==> config.mk <==
export PLATFORM = asap7
export DESIGN_NAME = clb_switch_box_multictx_flat
export DESIGN_NICKNAME = d
export VERILOG_FILES = /design/src/rtl/clb_switch_box_multictx_if.sv /design/src/rtl/clb_switch_box_multictx.sv /design/src/flat_wrapper.sv
export SDC_FILE = /design/constraint.sdc
export NUM_CORES = 1
export LEC_CHECK = 0
export ABC_AREA = 1
export BUFFER_PORTS_ARGS = -buffer_cell BUFx2_ASAP7_75t_R
export CAP_MARGIN = 20
export CORE_ASPECT_RATIO = 0.6
export CORE_MARGIN = 1
export CORE_UTILIZATION = 50
export CORNER = TC
export DETAILED_ROUTE_END_ITERATION = 8
export GPL_ROUTABILITY_DRIVEN = 0
export PLACE_DENSITY_LB_ADDON = 0.15
export SKIP_CTS_REPAIR_TIMING = 1
export SYNTH_ARGS = -nofsm -noshare
export SYNTH_HDL_FRONTEND = slang
export SYNTH_SLANG_ARGS = --single-unit
export TNS_END_PERCENT = 5
==> constraint.sdc <==
# times in ps, capacitances in fF
create_clock -name clk -period 1300 [get_ports clk]
set_input_delay 65 -clock clk [delete_from_list [all_inputs] [get_ports clk]]
set_output_delay 65 -clock clk [all_outputs]
set_load 1 [all_outputs]
==> src/rtl/clb_switch_box_multictx_if.sv <==
// Bundle for the multi-context switch box: config chain, bank control, fabric.
// master drives config and *_in wires; slave is the switch box itself.
interface clb_switch_box_multictx_if #(
    parameter int WS   = 4,
    parameter int WD   = 8,
    parameter int NCTX = 2
);
    localparam int CW = (NCTX > 1) ? $clog2(NCTX) : 1;

    logic            cen;
    logic            shift_in;
    logic            shift_out;
    logic            set_in;
    logic [CW-1:0]   wr_ctx;
    logic            swap_req;
    logic [CW-1:0]   swap_ctx;
    logic [CW-1:0]   active_ctx;
    logic            live_valid;
    logic [NCTX-1:0] ctx_valid;
    logic            cfg_err;

    logic [WS-1:0] north_single_in, east_single_in;
    logic [WS-1:0] south_single_in, west_single_in;
    logic [WS-1:0] north_single_out, east_single_out;
    logic [WS-1:0] south_single_out, west_single_out;
    logic [WD-1:0] north_double_in, east_double_in;
    logic [WD-1:0] south_double_in, west_double_in;
    logic [WD-1:0] north_double_out, east_double_out;
    logic [WD-1:0] south_double_out, west_double_out;

    modport master (
        output cen, shift_in, set_in, wr_ctx, swap_req, swap_ctx,
        output north_single_in, east_single_in,
        output south_single_in, west_single_in,
        output north_double_in, east_double_in,
        output south_double_in, west_double_in,
        input  shift_out, active_ctx, live_valid, ctx_valid, cfg_err,
        input  north_single_out, east_single_out,
        input  south_single_out, west_single_out,
        input  north_double_out, east_double_out,
        input  south_double_out, west_double_out
    );

    modport slave (
        input  cen, shift_in, set_in, wr_ctx, swap_req, swap_ctx,
        input  north_single_in, east_single_in,
        input  south_single_in, west_single_in,
        input  north_double_in, east_double_in,
        input  south_double_in, west_double_in,
        output shift_out, active_ctx, live_valid, ctx_valid, cfg_err,
        output north_single_out, east_single_out,
        output south_single_out, west_single_out,
        output north_double_out, east_double_out,
        output south_double_out, west_double_out
    );
endinterface

==> src/rtl/clb_switch_box_multictx.sv <==
// Multi-context unidirectional CLB switch box: NCTX banks behind one shift
// chain, atomic swap into a live register that drives the routing muxes.
// Ports: clk, rst (async high), bus (slave modport: config chain, set/swap
// control, status, and N/E/S/W single and double wire bundles).
//
// Config layout (2-bit select per output, 0 = off, k = side (s+k)%4,
// sides N=0 E=1 S=2 W=3):
//   single track i, side s : conf[(i*4+s)*2 +: 2]
//   double pair j,  side s : conf[WS*8+(j*4+s)*2 +: 2]
// A double pair is staggered: out[2j] takes in[2j+1] and out[2j+1] takes
// in[2j] from the selected side.
module clb_switch_box_multictx #(
    parameter int WS   = 4,
    parameter int WD   = 8,
    parameter int NCTX = 2
) (
    input logic clk,
    input logic rst,
    clb_switch_box_multictx_if.slave bus
);
    localparam int CONF_W = (WS + WD / 2) * 8;
    localparam int CW     = (NCTX > 1) ? $clog2(NCTX) : 1;
    localparam int BW     = $clog2(CONF_W + 2);
    localparam int ND     = WD / 2;

    localparam logic [BW-1:0] CNT_FULL = BW'(CONF_W);
    localparam logic [BW-1:0] CNT_SAT  = BW'(CONF_W + 1);

    logic [CONF_W-1:0] shreg;
    logic [BW-1:0]     bit_cnt;
    logic [CONF_W-1:0] bank [NCTX];
    logic [NCTX-1:0]   ctx_valid;
    logic [CONF_W-1:0] live_conf;
    logic [CW-1:0]     active_ctx;
    logic              live_valid;
    logic              cfg_err;

    logic wr_ok, set_fail, swap_ok, swap_fail;

    assign wr_ok = bus.set_in && (bit_cnt == CNT_FULL)
                && (32'(bus.wr_ctx) < NCTX);
    assign set_fail = bus.set_in && !wr_ok;

    // Swap looks at pre-edge bank contents and validity, so a same-cycle
    // set to the same index is not visible until the next swap.
    assign swap_ok = bus.swap_req && (32'(bus.swap_ctx) < NCTX)
                  && ctx_valid[bus.swap_ctx];
    assign swap_fail = bus.swap_req && !swap_ok;

    always_ff @(posedge clk or posedge rst) begin
        if (rst) begin
            shreg      <= '0;
            bit_cnt    <= '0;
            ctx_valid  <= '0;
            live_conf  <= '0;
            active_ctx <= '0;
            live_valid <= 1'b0;
            cfg_err    <= 1'b0;
            for (int k = 0; k < NCTX; k++) begin
                bank[k] <= '0;
            end
        end else begin
            if (bus.set_in) begin
                bit_cnt <= '0;
                if (wr_ok) begin
                    bank[bus.wr_ctx]      <= shreg;
                    ctx_valid[bus.wr_ctx] <= 1'b1;
                end
            end else if (bus.cen) begin
                shreg <= {shreg[CONF_W-2:0], bus.shift_in};
                if (bit_cnt != CNT_SAT) begin
                    bit_cnt <= bit_cnt + 1'b1;
                end
            end

            if (swap_ok) begin
                live_conf  <= bank[bus.swap_ctx];
                active_ctx <= bus.swap_ctx;
                live_valid <= 1'b1;
            end

            // A lone successful swap leaves the flag alone.
            if (bus.set_in || swap_fail) begin
                cfg_err <= set_fail || swap_fail;
            end
        end
    end

    assign bus.shift_out  = shreg[CONF_W-1];
    assign bus.active_ctx = active_ctx;
    assign bus.live_valid = live_valid;
    assign bus.ctx_valid  = ctx_valid;
    assign bus.cfg_err    = cfg_err;

    logic [3:0][WS-1:0] s_in, s_out;
    logic [3:0][WD-1:0] d_in, d_out;

    assign s_in = {bus.west_single_in, bus.south_single_in,
                   bus.east_single_in, bus.north_single_in};
    assign d_in = {bus.west_double_in, bus.south_double_in,
                   bus.east_double_in, bus.north_double_in};

    for (genvar s = 0; s < 4; s++) begin : g_side
        for (genvar i = 0; i < WS; i++) begin : g_single
            logic [1:0] sel, src;
            logic       en;
            assign sel = live_conf[(i*4+s)*2 +: 2];
            assign src = 2'(s) + sel;
            assign en  = live_valid && (sel != 2'd0);
            assign s_out[s][i] = en && s_in[src][i];
        end
        for (genvar j = 0; j < ND; j++) begin : g_double
            logic [1:0] sel, src;
            logic       en;
            assign sel = live_conf[WS*8+(j*4+s)*2 +: 2];
            assign src = 2'(s) + sel;
            assign en  = live_valid && (sel != 2'd0);
            assign d_out[s][2*j]   = en && d_in[src][2*j+1];
            assign d_out[s][2*j+1] = en && d_in[src][2*j];
        end
    end

    assign bus.north_single_out = s_out[0];
    assign bus.east_single_out  = s_out[1];
    assign bus.south_single_out = s_out[2];
    assign bus.west_single_out  = s_out[3];
    assign bus.north_double_out = d_out[0];
    assign bus.east_double_out  = d_out[1];
    assign bus.south_double_out = d_out[2];
    assign bus.west_double_out  = d_out[3];
endmodule

==> src/flat_wrapper.sv <==
// flat-port wrapper written by rule: the top's interface ports become plain ports
module clb_switch_box_multictx_flat 
#(
    parameter int WS   = 4,
    parameter int WD   = 8,
    parameter int NCTX = 2
)
  (clk, rst, bus_cen, bus_shift_in, bus_set_in, bus_wr_ctx, bus_swap_req, bus_swap_ctx, bus_north_single_in, bus_east_single_in, bus_south_single_in, bus_west_single_in, bus_north_double_in, bus_east_double_in, bus_south_double_in, bus_west_double_in, bus_shift_out, bus_active_ctx, bus_live_valid, bus_ctx_valid, bus_cfg_err, bus_north_single_out, bus_east_single_out, bus_south_single_out, bus_west_single_out, bus_north_double_out, bus_east_double_out, bus_south_double_out, bus_west_double_out);
  clb_switch_box_multictx_if #(.WS(WS), .WD(WD), .NCTX(NCTX)) bus_i ();
  input logic clk;
  input logic rst;
  input wire logic [$bits(bus_i.cen)-1:0] bus_cen;
  input wire logic [$bits(bus_i.shift_in)-1:0] bus_shift_in;
  input wire logic [$bits(bus_i.set_in)-1:0] bus_set_in;
  input wire logic [$bits(bus_i.wr_ctx)-1:0] bus_wr_ctx;
  input wire logic [$bits(bus_i.swap_req)-1:0] bus_swap_req;
  input wire logic [$bits(bus_i.swap_ctx)-1:0] bus_swap_ctx;
  input wire logic [$bits(bus_i.north_single_in)-1:0] bus_north_single_in;
  input wire logic [$bits(bus_i.east_single_in)-1:0] bus_east_single_in;
  input wire logic [$bits(bus_i.south_single_in)-1:0] bus_south_single_in;
  input wire logic [$bits(bus_i.west_single_in)-1:0] bus_west_single_in;
  input wire logic [$bits(bus_i.north_double_in)-1:0] bus_north_double_in;
  input wire logic [$bits(bus_i.east_double_in)-1:0] bus_east_double_in;
  input wire logic [$bits(bus_i.south_double_in)-1:0] bus_south_double_in;
  input wire logic [$bits(bus_i.west_double_in)-1:0] bus_west_double_in;
  output wire logic [$bits(bus_i.shift_out)-1:0] bus_shift_out;
  output wire logic [$bits(bus_i.active_ctx)-1:0] bus_active_ctx;
  output wire logic [$bits(bus_i.live_valid)-1:0] bus_live_valid;
  output wire logic [$bits(bus_i.ctx_valid)-1:0] bus_ctx_valid;
  output wire logic [$bits(bus_i.cfg_err)-1:0] bus_cfg_err;
  output wire logic [$bits(bus_i.north_single_out)-1:0] bus_north_single_out;
  output wire logic [$bits(bus_i.east_single_out)-1:0] bus_east_single_out;
  output wire logic [$bits(bus_i.south_single_out)-1:0] bus_south_single_out;
  output wire logic [$bits(bus_i.west_single_out)-1:0] bus_west_single_out;
  output wire logic [$bits(bus_i.north_double_out)-1:0] bus_north_double_out;
  output wire logic [$bits(bus_i.east_double_out)-1:0] bus_east_double_out;
  output wire logic [$bits(bus_i.south_double_out)-1:0] bus_south_double_out;
  output wire logic [$bits(bus_i.west_double_out)-1:0] bus_west_double_out;
  assign bus_i.cen = bus_cen;
  assign bus_i.shift_in = bus_shift_in;
  assign bus_i.set_in = bus_set_in;
  assign bus_i.wr_ctx = bus_wr_ctx;
  assign bus_i.swap_req = bus_swap_req;
  assign bus_i.swap_ctx = bus_swap_ctx;
  assign bus_i.north_single_in = bus_north_single_in;
  assign bus_i.east_single_in = bus_east_single_in;
  assign bus_i.south_single_in = bus_south_single_in;
  assign bus_i.west_single_in = bus_west_single_in;
  assign bus_i.north_double_in = bus_north_double_in;
  assign bus_i.east_double_in = bus_east_double_in;
  assign bus_i.south_double_in = bus_south_double_in;
  assign bus_i.west_double_in = bus_west_double_in;
  assign bus_shift_out = bus_i.shift_out;
  assign bus_active_ctx = bus_i.active_ctx;
  assign bus_live_valid = bus_i.live_valid;
  assign bus_ctx_valid = bus_i.ctx_valid;
  assign bus_cfg_err = bus_i.cfg_err;
  assign bus_north_single_out = bus_i.north_single_out;
  assign bus_east_single_out = bus_i.east_single_out;
  assign bus_south_single_out = bus_i.south_single_out;
  assign bus_west_single_out = bus_i.west_single_out;
  assign bus_north_double_out = bus_i.north_double_out;
  assign bus_east_double_out = bus_i.east_double_out;
  assign bus_south_double_out = bus_i.south_double_out;
  assign bus_west_double_out = bus_i.west_double_out;
  clb_switch_box_multictx #(.WS(WS), .WD(WD), .NCTX(NCTX)) u_core (.clk(clk), .rst(rst), .bus(bus_i));
endmodule
==> results of run 1 <==
## synth_stat cells (7+ instances only)
| cell type | count |
|---|---|
| BUFx3 | 7 |
| NAND2x1 | 70 |
| BUFx5 | 7 |
| NAND3x1 | 130 |
| AND2x2 | 91 |
| AO22x1 | 12 |
| OAI21x1 | 157 |
| OR3x1 | 29 |
| BUFx12f | 22 |
| AO21x1 | 215 |
| OA21x2 | 100 |
| BUFx6f | 7 |
| NOR2x1 | 96 |
| AND3x1 | 16 |
| BUFx2 | 48 |
| INVx1 | 173 |
| AOI21x1 | 24 |
| DFFASRHQNx1 | 268 |
## placed cells by master (no fill, tap or decap), types with 29 or more instances in the layout
master / Yosys / final
OAI21x1: 157 / 157
NAND2x1: 70 / 70
NAND3x1: 130 / 130
INVx1: 173 / 170
OR3x1: 29 / 29
DFFASRHQNx1: 268 / 268
OA21x2: 100 / 100
BUFx2: 48 / 109
AND2x2: 91 / 91
AO21x1: 215 / 215
NOR2x1: 96 / 96
TIEHIx1: 1 / 268
## final timing paths
path                                    from              endpoint  slack, ps  cells past startpoint
min in group clk                bus_shift_in       u_core.shreg[0]         11                      3
max in group asynchronous                rst      u_core.shreg[38]       1107                      3
hold reg to reg              u_core.bank[18]       u_core.bank[18]         54                      1
hold / removal                           rst  u_core.live_conf[60]         -1                      2
setup / recovery           u_core.bit_cnt[2]       u_core.bank[16]        799                      7
setup reg to reg           u_core.bit_cnt[2]       u_core.bank[16]        799                      7
## metrics by stage
step           power [mW]  util (%)  instance area [µm²]  setup slack [ps]
2_1_floorplan       0.305         -                  234               495
3_3_place_gp        0.317      53.6                  236               808
3_5_place_dp        0.318      53.6                  236               802
4_1_cts             0.485      54.9                  241               822
5_1_grt             0.497      54.9                  241               799
6_report            0.482      54.9                  241               799
## per-layer routing
layer | part of all wire [%] | wire (µm) | track usage [%] | vias to the layer above
M7 | 0 | 0 | 0 | -
M3 | 47 | 1890 | 17.3 | 728
M5 | 2.5 | 100 | 1.41 | 0
M2 | 42 | 1700 | 23.8 | 8115
M4 | 7.9 | 317 | 1.51 | 105
M6 | 0 | 0 | 0 | 0
M1 | - | - | - | 5267
## cell families after synthesis
family / count (synthesis) / share of synthesized area (%)
compound gates: 509 / 23.3
xor+xnor: 2 / 0.144
buf+inv: 271 / 8.92
flops: 268 / 45.7
other cells: 1 / 0.0197
simple gates: 441 / 21.9
## layout make-up
cell class / count / area, µm² / share of cell area, %
Clock buffer: 19 / 5.00 / 2.07
Clock inverter: 7 / 0.656 / 0.272
Inverter: 177 / 7.90 / 3.27
Multi-Input combinational cell: 952 / 101 / 41.8
Sequential cell: 268 / 102 / 42.1
Tap cell: 151 / 4.40 / 1.82
Tie cell: 268 / 11.7 / 4.86
Timing Repair Buffer: 122 / 9.27 / 3.84
## worst max-delay path, stage by stage, from the launching register on
cell and delay [ps]:
DFFASRHQNx1 73, AND2x2 36, NAND2x2 15, NOR3x2 44
BUFx3 82, BUFx6f 74, NAND3x1 56, OAI21x1 18
## power by group through the flow
stage | logic (mW) | clock network [mW] | registers (mW)
2_1_floorplan | 0.0747 | 0 | 0.230
6_report | 0.0889 | 0.169 | 0.224
5_1_grt | 0.0940 | 0.178 | 0.225
3_5_place_dp | 0.0887 | 0 | 0.229
3_3_place_gp | 0.0881 | 0 | 0.229
4_1_cts | 0.0890 | 0.172 | 0.225
## sequential cells by signal, summed over array words and instances, names as in the netlist
register	flops
u_core.bus.active_ctx	1
u_core.bus.ctx_valid	2
u_core.live_conf	64
u_core.bit_cnt	7
u_core.bank	128
u_core.bus.live_valid	1
u_core.bus.cfg_err	1
u_core.shreg	64
==> impl_results.md, run 1 <==
* Die Span Y at 18.3 µm
* Slew @ Worst Pin at 351 ps
* # rows at 60
* Register area share after synthesis at 45.7%
* Final Hold Vio Count at 1
* Setup TNS at 0 ps
* DRT Pass-1 Iters at 3
* GR Util All Layers at 8.94%
* RSZ-0062 raised after global routing: no
* Layout Cells excl Fill at 1964
* Worst slew margin at -9.84%
* DRC at 0
* Root Driver: BUFx8
* Startpoint types: register
* Final setup violation count at 0
* Synth area leaders: DFFASRHQNx1 46%, NAND3x1 9.4%, AO21x1 8.5%
* Yosys cell types at 30
* First-pass GRT wire length at 6.49 mm
* Largest net degree at the start of global routing at 133
* Internal at 0.327 mW
* Minimum clock period at 501 ps
* Area Overhead vs Synth at 8.58%
* YS warnings at 1
* Ys flop type: DFFASRHQNx1
* Port bufs at 109
* Max cap viols at 0
* Initial Util at 50.5%
* CTS Buffer Depth at 3
* CTS sink count at 268
* Net Sw Frac at 32.1%
* Logic pwr share at 18.4%
* Initial DRC count at 274
* Num CTS Buffers at 15
* Dominant cell type by area after synthesis: DFFASRHQNx1
* DIE WIDTH at 29.2 µm
* Critical path endpoint category: register
* Violated checks: negative hold slack, max-slew violations
* Hold WS at -1.45 ps
* Vias in the first global route at 13041
* WL per Instance at 2.04 µm
* Min-Delay Path Class: in2async
* Synth Cell Area at 222 µm²
* Clock Latency Late Sink at 86 ps
* Clock network power share at 35.1%
* WP data required at 1373 ps
* Filler instances at 2297
* Gr ovfl total at 0
* Via density at 7.24
* CTS tree: done
* Routed Antenna Nets at 0
* Syn Area/Cell at 0.149 µm²
* Status: complete, but fails checks
* Final period util at 38.5%
* Hpwl dp at 2.62 mm
* Number of diodes at 0
* Nets at 1860
* Ports at 110
* Share of the synthesized area in the top cell type at 45.7%
* Worst-path maximum fanout at 86
* Synth Register Bits at 268
* Peak VDD IR at 1540 µV
* CTS clock-pin slew for the worst setup and hold paths at 21 ps
* Reg power frac at 46.5%
* DRT Wirelength at 4.01 mm
* Mapped Cells at 1492
* Placed Cells at 1938
* DR vias at 14215
* Clock skew after layout at 9.42 ps
* Full die area at 536 µm²
* P per Cell Area at 2000 mW/mm²
* Net Sw Power at 0.155 mW
* CTS H-tree depth at 1
* Leakage at 177 nW
* Share of layout cells above drive strength 1 at 19.7%
* Max Fclk at 2000 MHz
* Async set or reset register ratio after synthesis at 100%
* Critical Path AT at 574 ps
* CORE AREA at 440 µm²
* CP Class: reg2reg
* Slew Limit Fails at 80
Power figures use the tool's default switching activity.
==> run 2, diff against run 1 <==
Settings changed: ABC_AREA 1 to 0.
Clock period 1300 ps to 490 ps, I/O delays scaled along.
==> run 2 against run 1 <==
  * The run ends with negative hold slack unresolved
  * Final area shrank 7.9%
  * Core utilization grew 2.7 points
  * Flip-flop and latch count is the same
  * Combinational power grew to 3.2 times the previous value
  * Global-route usage grew 0.52 points
  * Clock skew shrank 1.6 ps
  * Sequential share of layout area grew 3.6 points
  * Area after synthesis shrank 12%
  * Routed wire length shrank 6.4%
  * Via count shrank 7.4%
  * Register-to-register slack lost 660 ps
  * Largest cell class unchanged
  * Largest power group unchanged
==> impl_results.md, run 2 <==
* Largest net degree at the start of global routing at 107 (-20%)
* Worst slew margin at 17.4% (+27 points)
* DRT Pass-1 Iters at 4 (+1)
* Syn Area/Cell at 0.148 µm² (-0.82%)
* Total power at 1.33 mW (+170%)
* WP data required at 551 ps (-822 ps)
* Synth area leaders: DFFASRHQNx1 52%, AOI21x1 7.5%, AND2x2 7.3%
* Critical path endpoint category: register
* CTS Buffer Depth at 3 (unchanged)
* Reg power frac at 45.1% (-1.4 points)
* Critical Path AT at 412 ps (-161 ps)
* Worst-path maximum fanout at 34 (-60%)
* Crit-path slowest cell: AND5x2
* Ys flop type: DFFASRHQNx1
* Top Family by Delay on Critical Path: simple AND/OR/NAND/NOR gates
* CTS sink count at 268 (unchanged)
* Final Core Density at 57.6% (+2.7 points)
* R2R Path End: u_core.bank[33]
* Grt M2 use at 26.4% (+2.6 points)
* Buf/Inv on CP at 1 (-1)
* M4 Use GR at 1.86% (+0.35 points)
* Net Sw Power at 0.391 mW (+150%)
* Crit-path cells: AND4x1 > AND5x2 > BUFx6f > OA21x2
* CTS tree: done
* DRT Wirelength at 3.75 mm (-6.4%)
* R2R depth at 4 (-3)
* Final period util at 71.6% (+33 points)
* CTS clock-pin slew for the worst setup and hold paths at 17 ps (-4 ps)
* Final Hold Vio Count at 10 (+9)
* Clock network power share at 33.6% (-1.5 points)
* Synth cell count leaders: 268 x DFFASRHQNx1, 164 x AND2x2, 143 x INVx1
* Register area share after synthesis at 51.7% (+6.0 points)
* Peak VDD IR at 2200 µV (+43%)
* YS warnings at 1 (unchanged)
* DRC at 0 (unchanged)
* Port bufs at 109 (unchanged)
* Via density at 7.22 (-0.26%)
* Largest register FFs at 128 (unchanged)
* Critical path's largest stage delay at 104 ps (+21 ps)
* CTS H-tree depth at 1 (unchanged)
* Minimum clock period at 351 ps (-150 ps)
* Root Driver: BUFx8
* Final setup violation count at 0 (unchanged)
* Status: complete, but fails checks
* Leakage at 169 nW (-4.2%)
* Synth Register Bits at 268 (unchanged)
* Synth Cell Area at 197 µm² (-12%)
* Ports at 110 (unchanged)
* CP Class: reg2reg
* Nets at 1731 (-6.9%)
* Min-Delay Path Class: in2async
* Slew Limit Fails at 0 (-100%)
* Hpwl dp at 2.53 mm (-3.3%)
* R2r setup slk at 139 ps (-660 ps)
* GRT busiest layer: M2
* Max Fclk at 2850 MHz (+43%)
* RSZ-0062 raised after global routing: no
* Internal at 0.935 mW (+190%)
* CORE AREA at 386 µm² (-12%)
* Area Overhead vs Synth at 13.1%
* Setup TNS at 0 ps (unchanged)
* DIE WIDTH at 27.6 µm (-5.6%)
* Clock Latency Late Sink at 84 ps (-3 ps)
* Routed Antenna Nets at 0 (unchanged)
* Dominant cell type by area after synthesis: DFFASRHQNx1
* Die Span Y at 17.4 µm (-5.3%)
* Max cap viols at 0 (unchanged)
* WL per Instance at 2.06 µm (+0.83%)
* Async set or reset register ratio after synthesis at 100% (unchanged)
* Violated checks: negative hold slack
* Worst setup path start: u_core.bit_cnt[1]
* Startpoint types: register
* R2R Path Start: u_core.bit_cnt[1]
* Reg with most FFs: u_core.bank
* GR Util All Layers at 9.46% (+0.52 points)
* Net Sw Frac at 29.5% (-2.7 points)
* Initial Util at 50.9% (+0.37 points)
* Share of layout cells above drive strength 1 at 28.7% (+9.0 points)
* P per Cell Area at 5960 mW/mm² (+200%)
* GR Util M3 at 17.4% (+0.048 points)
* Gr ovfl total at 0 (unchanged)
* # rows at 56 (-6.7%)
* Vias in the first global route at 11682 (-10%)
* Most frequent cells in the layout: 268 x DFFASRHQNx1, 268 x TIEHIx1, 164 x AND2x2
* Hold WS at -8.46 ps (-7.01 ps)
* Logic pwr share at 21.2% (+2.8 points)
* Clock skew after layout at 7.87 ps (-1.55 ps)
* Full die area at 479 µm² (-11%)
* WP depth at 4 (-3)
* First-pass GRT wire length at 6.04 mm (-6.9%)
* DR vias at 13160 (-7.4%)
* Crit path capture: u_core.bank[33]
* Mapped Cells at 1330 (-11%)
* Slew @ Worst Pin at 264 ps (-87.1 ps)
* Num CTS Buffers at 15 (unchanged)
* Initial DRC count at 420 (+53%)
* Yosys cell types at 32 (+6.7%)
* Number of diodes at 0 (unchanged)
* Share of the synthesized area in the top cell type at 51.7% (+6.0 points)
* Top Registers: u_core.bank: 128 flops, u_core.live_conf: 64 flops, u_core.shreg: 64 flops
* Top-count cell post-synth: DFFASRHQNx1
run 2: cell types whose count changed after synthesis, sizes merged, moves of 60 or more:
| cell | delta |
|---|---|
| AND3 | +86 |
| NAND2 | +60 |
| NAND3 | -131 |
| OA211 | +65 |
| AND2 | +71 |
| AOI21 | +103 |
| NOR2 | -89 |
| AO21 | -78 |
| OAI21 | -154 |
run 2: power by group through the flow:
stage	combinational, mW	sequential, mW	clock [mW]
finish	0.281	0.598	0.446
global route	0.297	0.601	0.469
CTS	0.280	0.599	0.451
detailed placement	0.279	0.611	0
global placement	0.277	0.610	0
floorplan	0.220	0.609	0
run 2: worst min-delay path by stage:
| stage | start | endpoint | cells after the start |
|---|---|---|---|
| 5_1_grt | rst | u_core.live_conf[19] | 4 |
| 6_report | rst | u_core.live_conf[19] | 4 |
| 3_3_place_gp | bus_set_in | u_core.bit_cnt[1] | 2 |
| 2_1_floorplan | bus_set_in | u_core.bit_cnt[1] | 1 |
| 3_5_place_dp | bus_set_in | u_core.bit_cnt[1] | 2 |
| 4_1_cts | bus_set_in | u_core.bit_cnt[1] | 2 |
run 2: per-layer routing:
layer | routed length, µm | share of wire [%] | vias to the layer above
M3 | 1700 | 45 | 719
M5 | 88 | 2.3 | 0
M6 | 0 | 0 | 0
M1 | - | - | 4832
M4 | 341 | 9.1 | 99
M7 | 0 | 0 | -
M2 | 1630 | 43 | 7510
run 2: cell families (layout without fill, tap and decap cells):
family,count (synthesis),after routing,share of synthesized area (%)
AND/OR/NAND/NOR,418,418,18.9
flip-flops,268,268,51.7
XOR/XNOR,2,2,0.163
other,1,268,0.0222
AO/OA/AOI/OAI,417,417,22.6
buffers and inverters,224,309,6.64
run 2: layout make-up:
type | instances | area (µm²)
Timing Repair Buffer | 141 | 11.0
Clock inverter | 3 | 0.248
Tap cell | 141 | 4.11
Sequential cell | 268 | 102
Clock buffer | 21 | 5.35
Multi-Input combinational cell | 837 | 81.9
Fill cell | 2103 | 164
Inverter | 144 | 6.44
Tie cell | 268 | 11.7
run 2: worst min-delay path, stage by stage:
cell and delay [ps]:
BUFx2 15, BUFx2 17, BUFx2 23, INVx8 18
run 2: through the flow:
step | cells | area [µm²] | setup WS, ps
finish | 1823 | 222 | 139
global route | 1823 | 222 | 128
CTS | 1811 | 221 | 144
detailed placement | 1787 | 216 | 149
global placement | 1787 | 216 | 155
floorplan | 1597 | 208 | 103
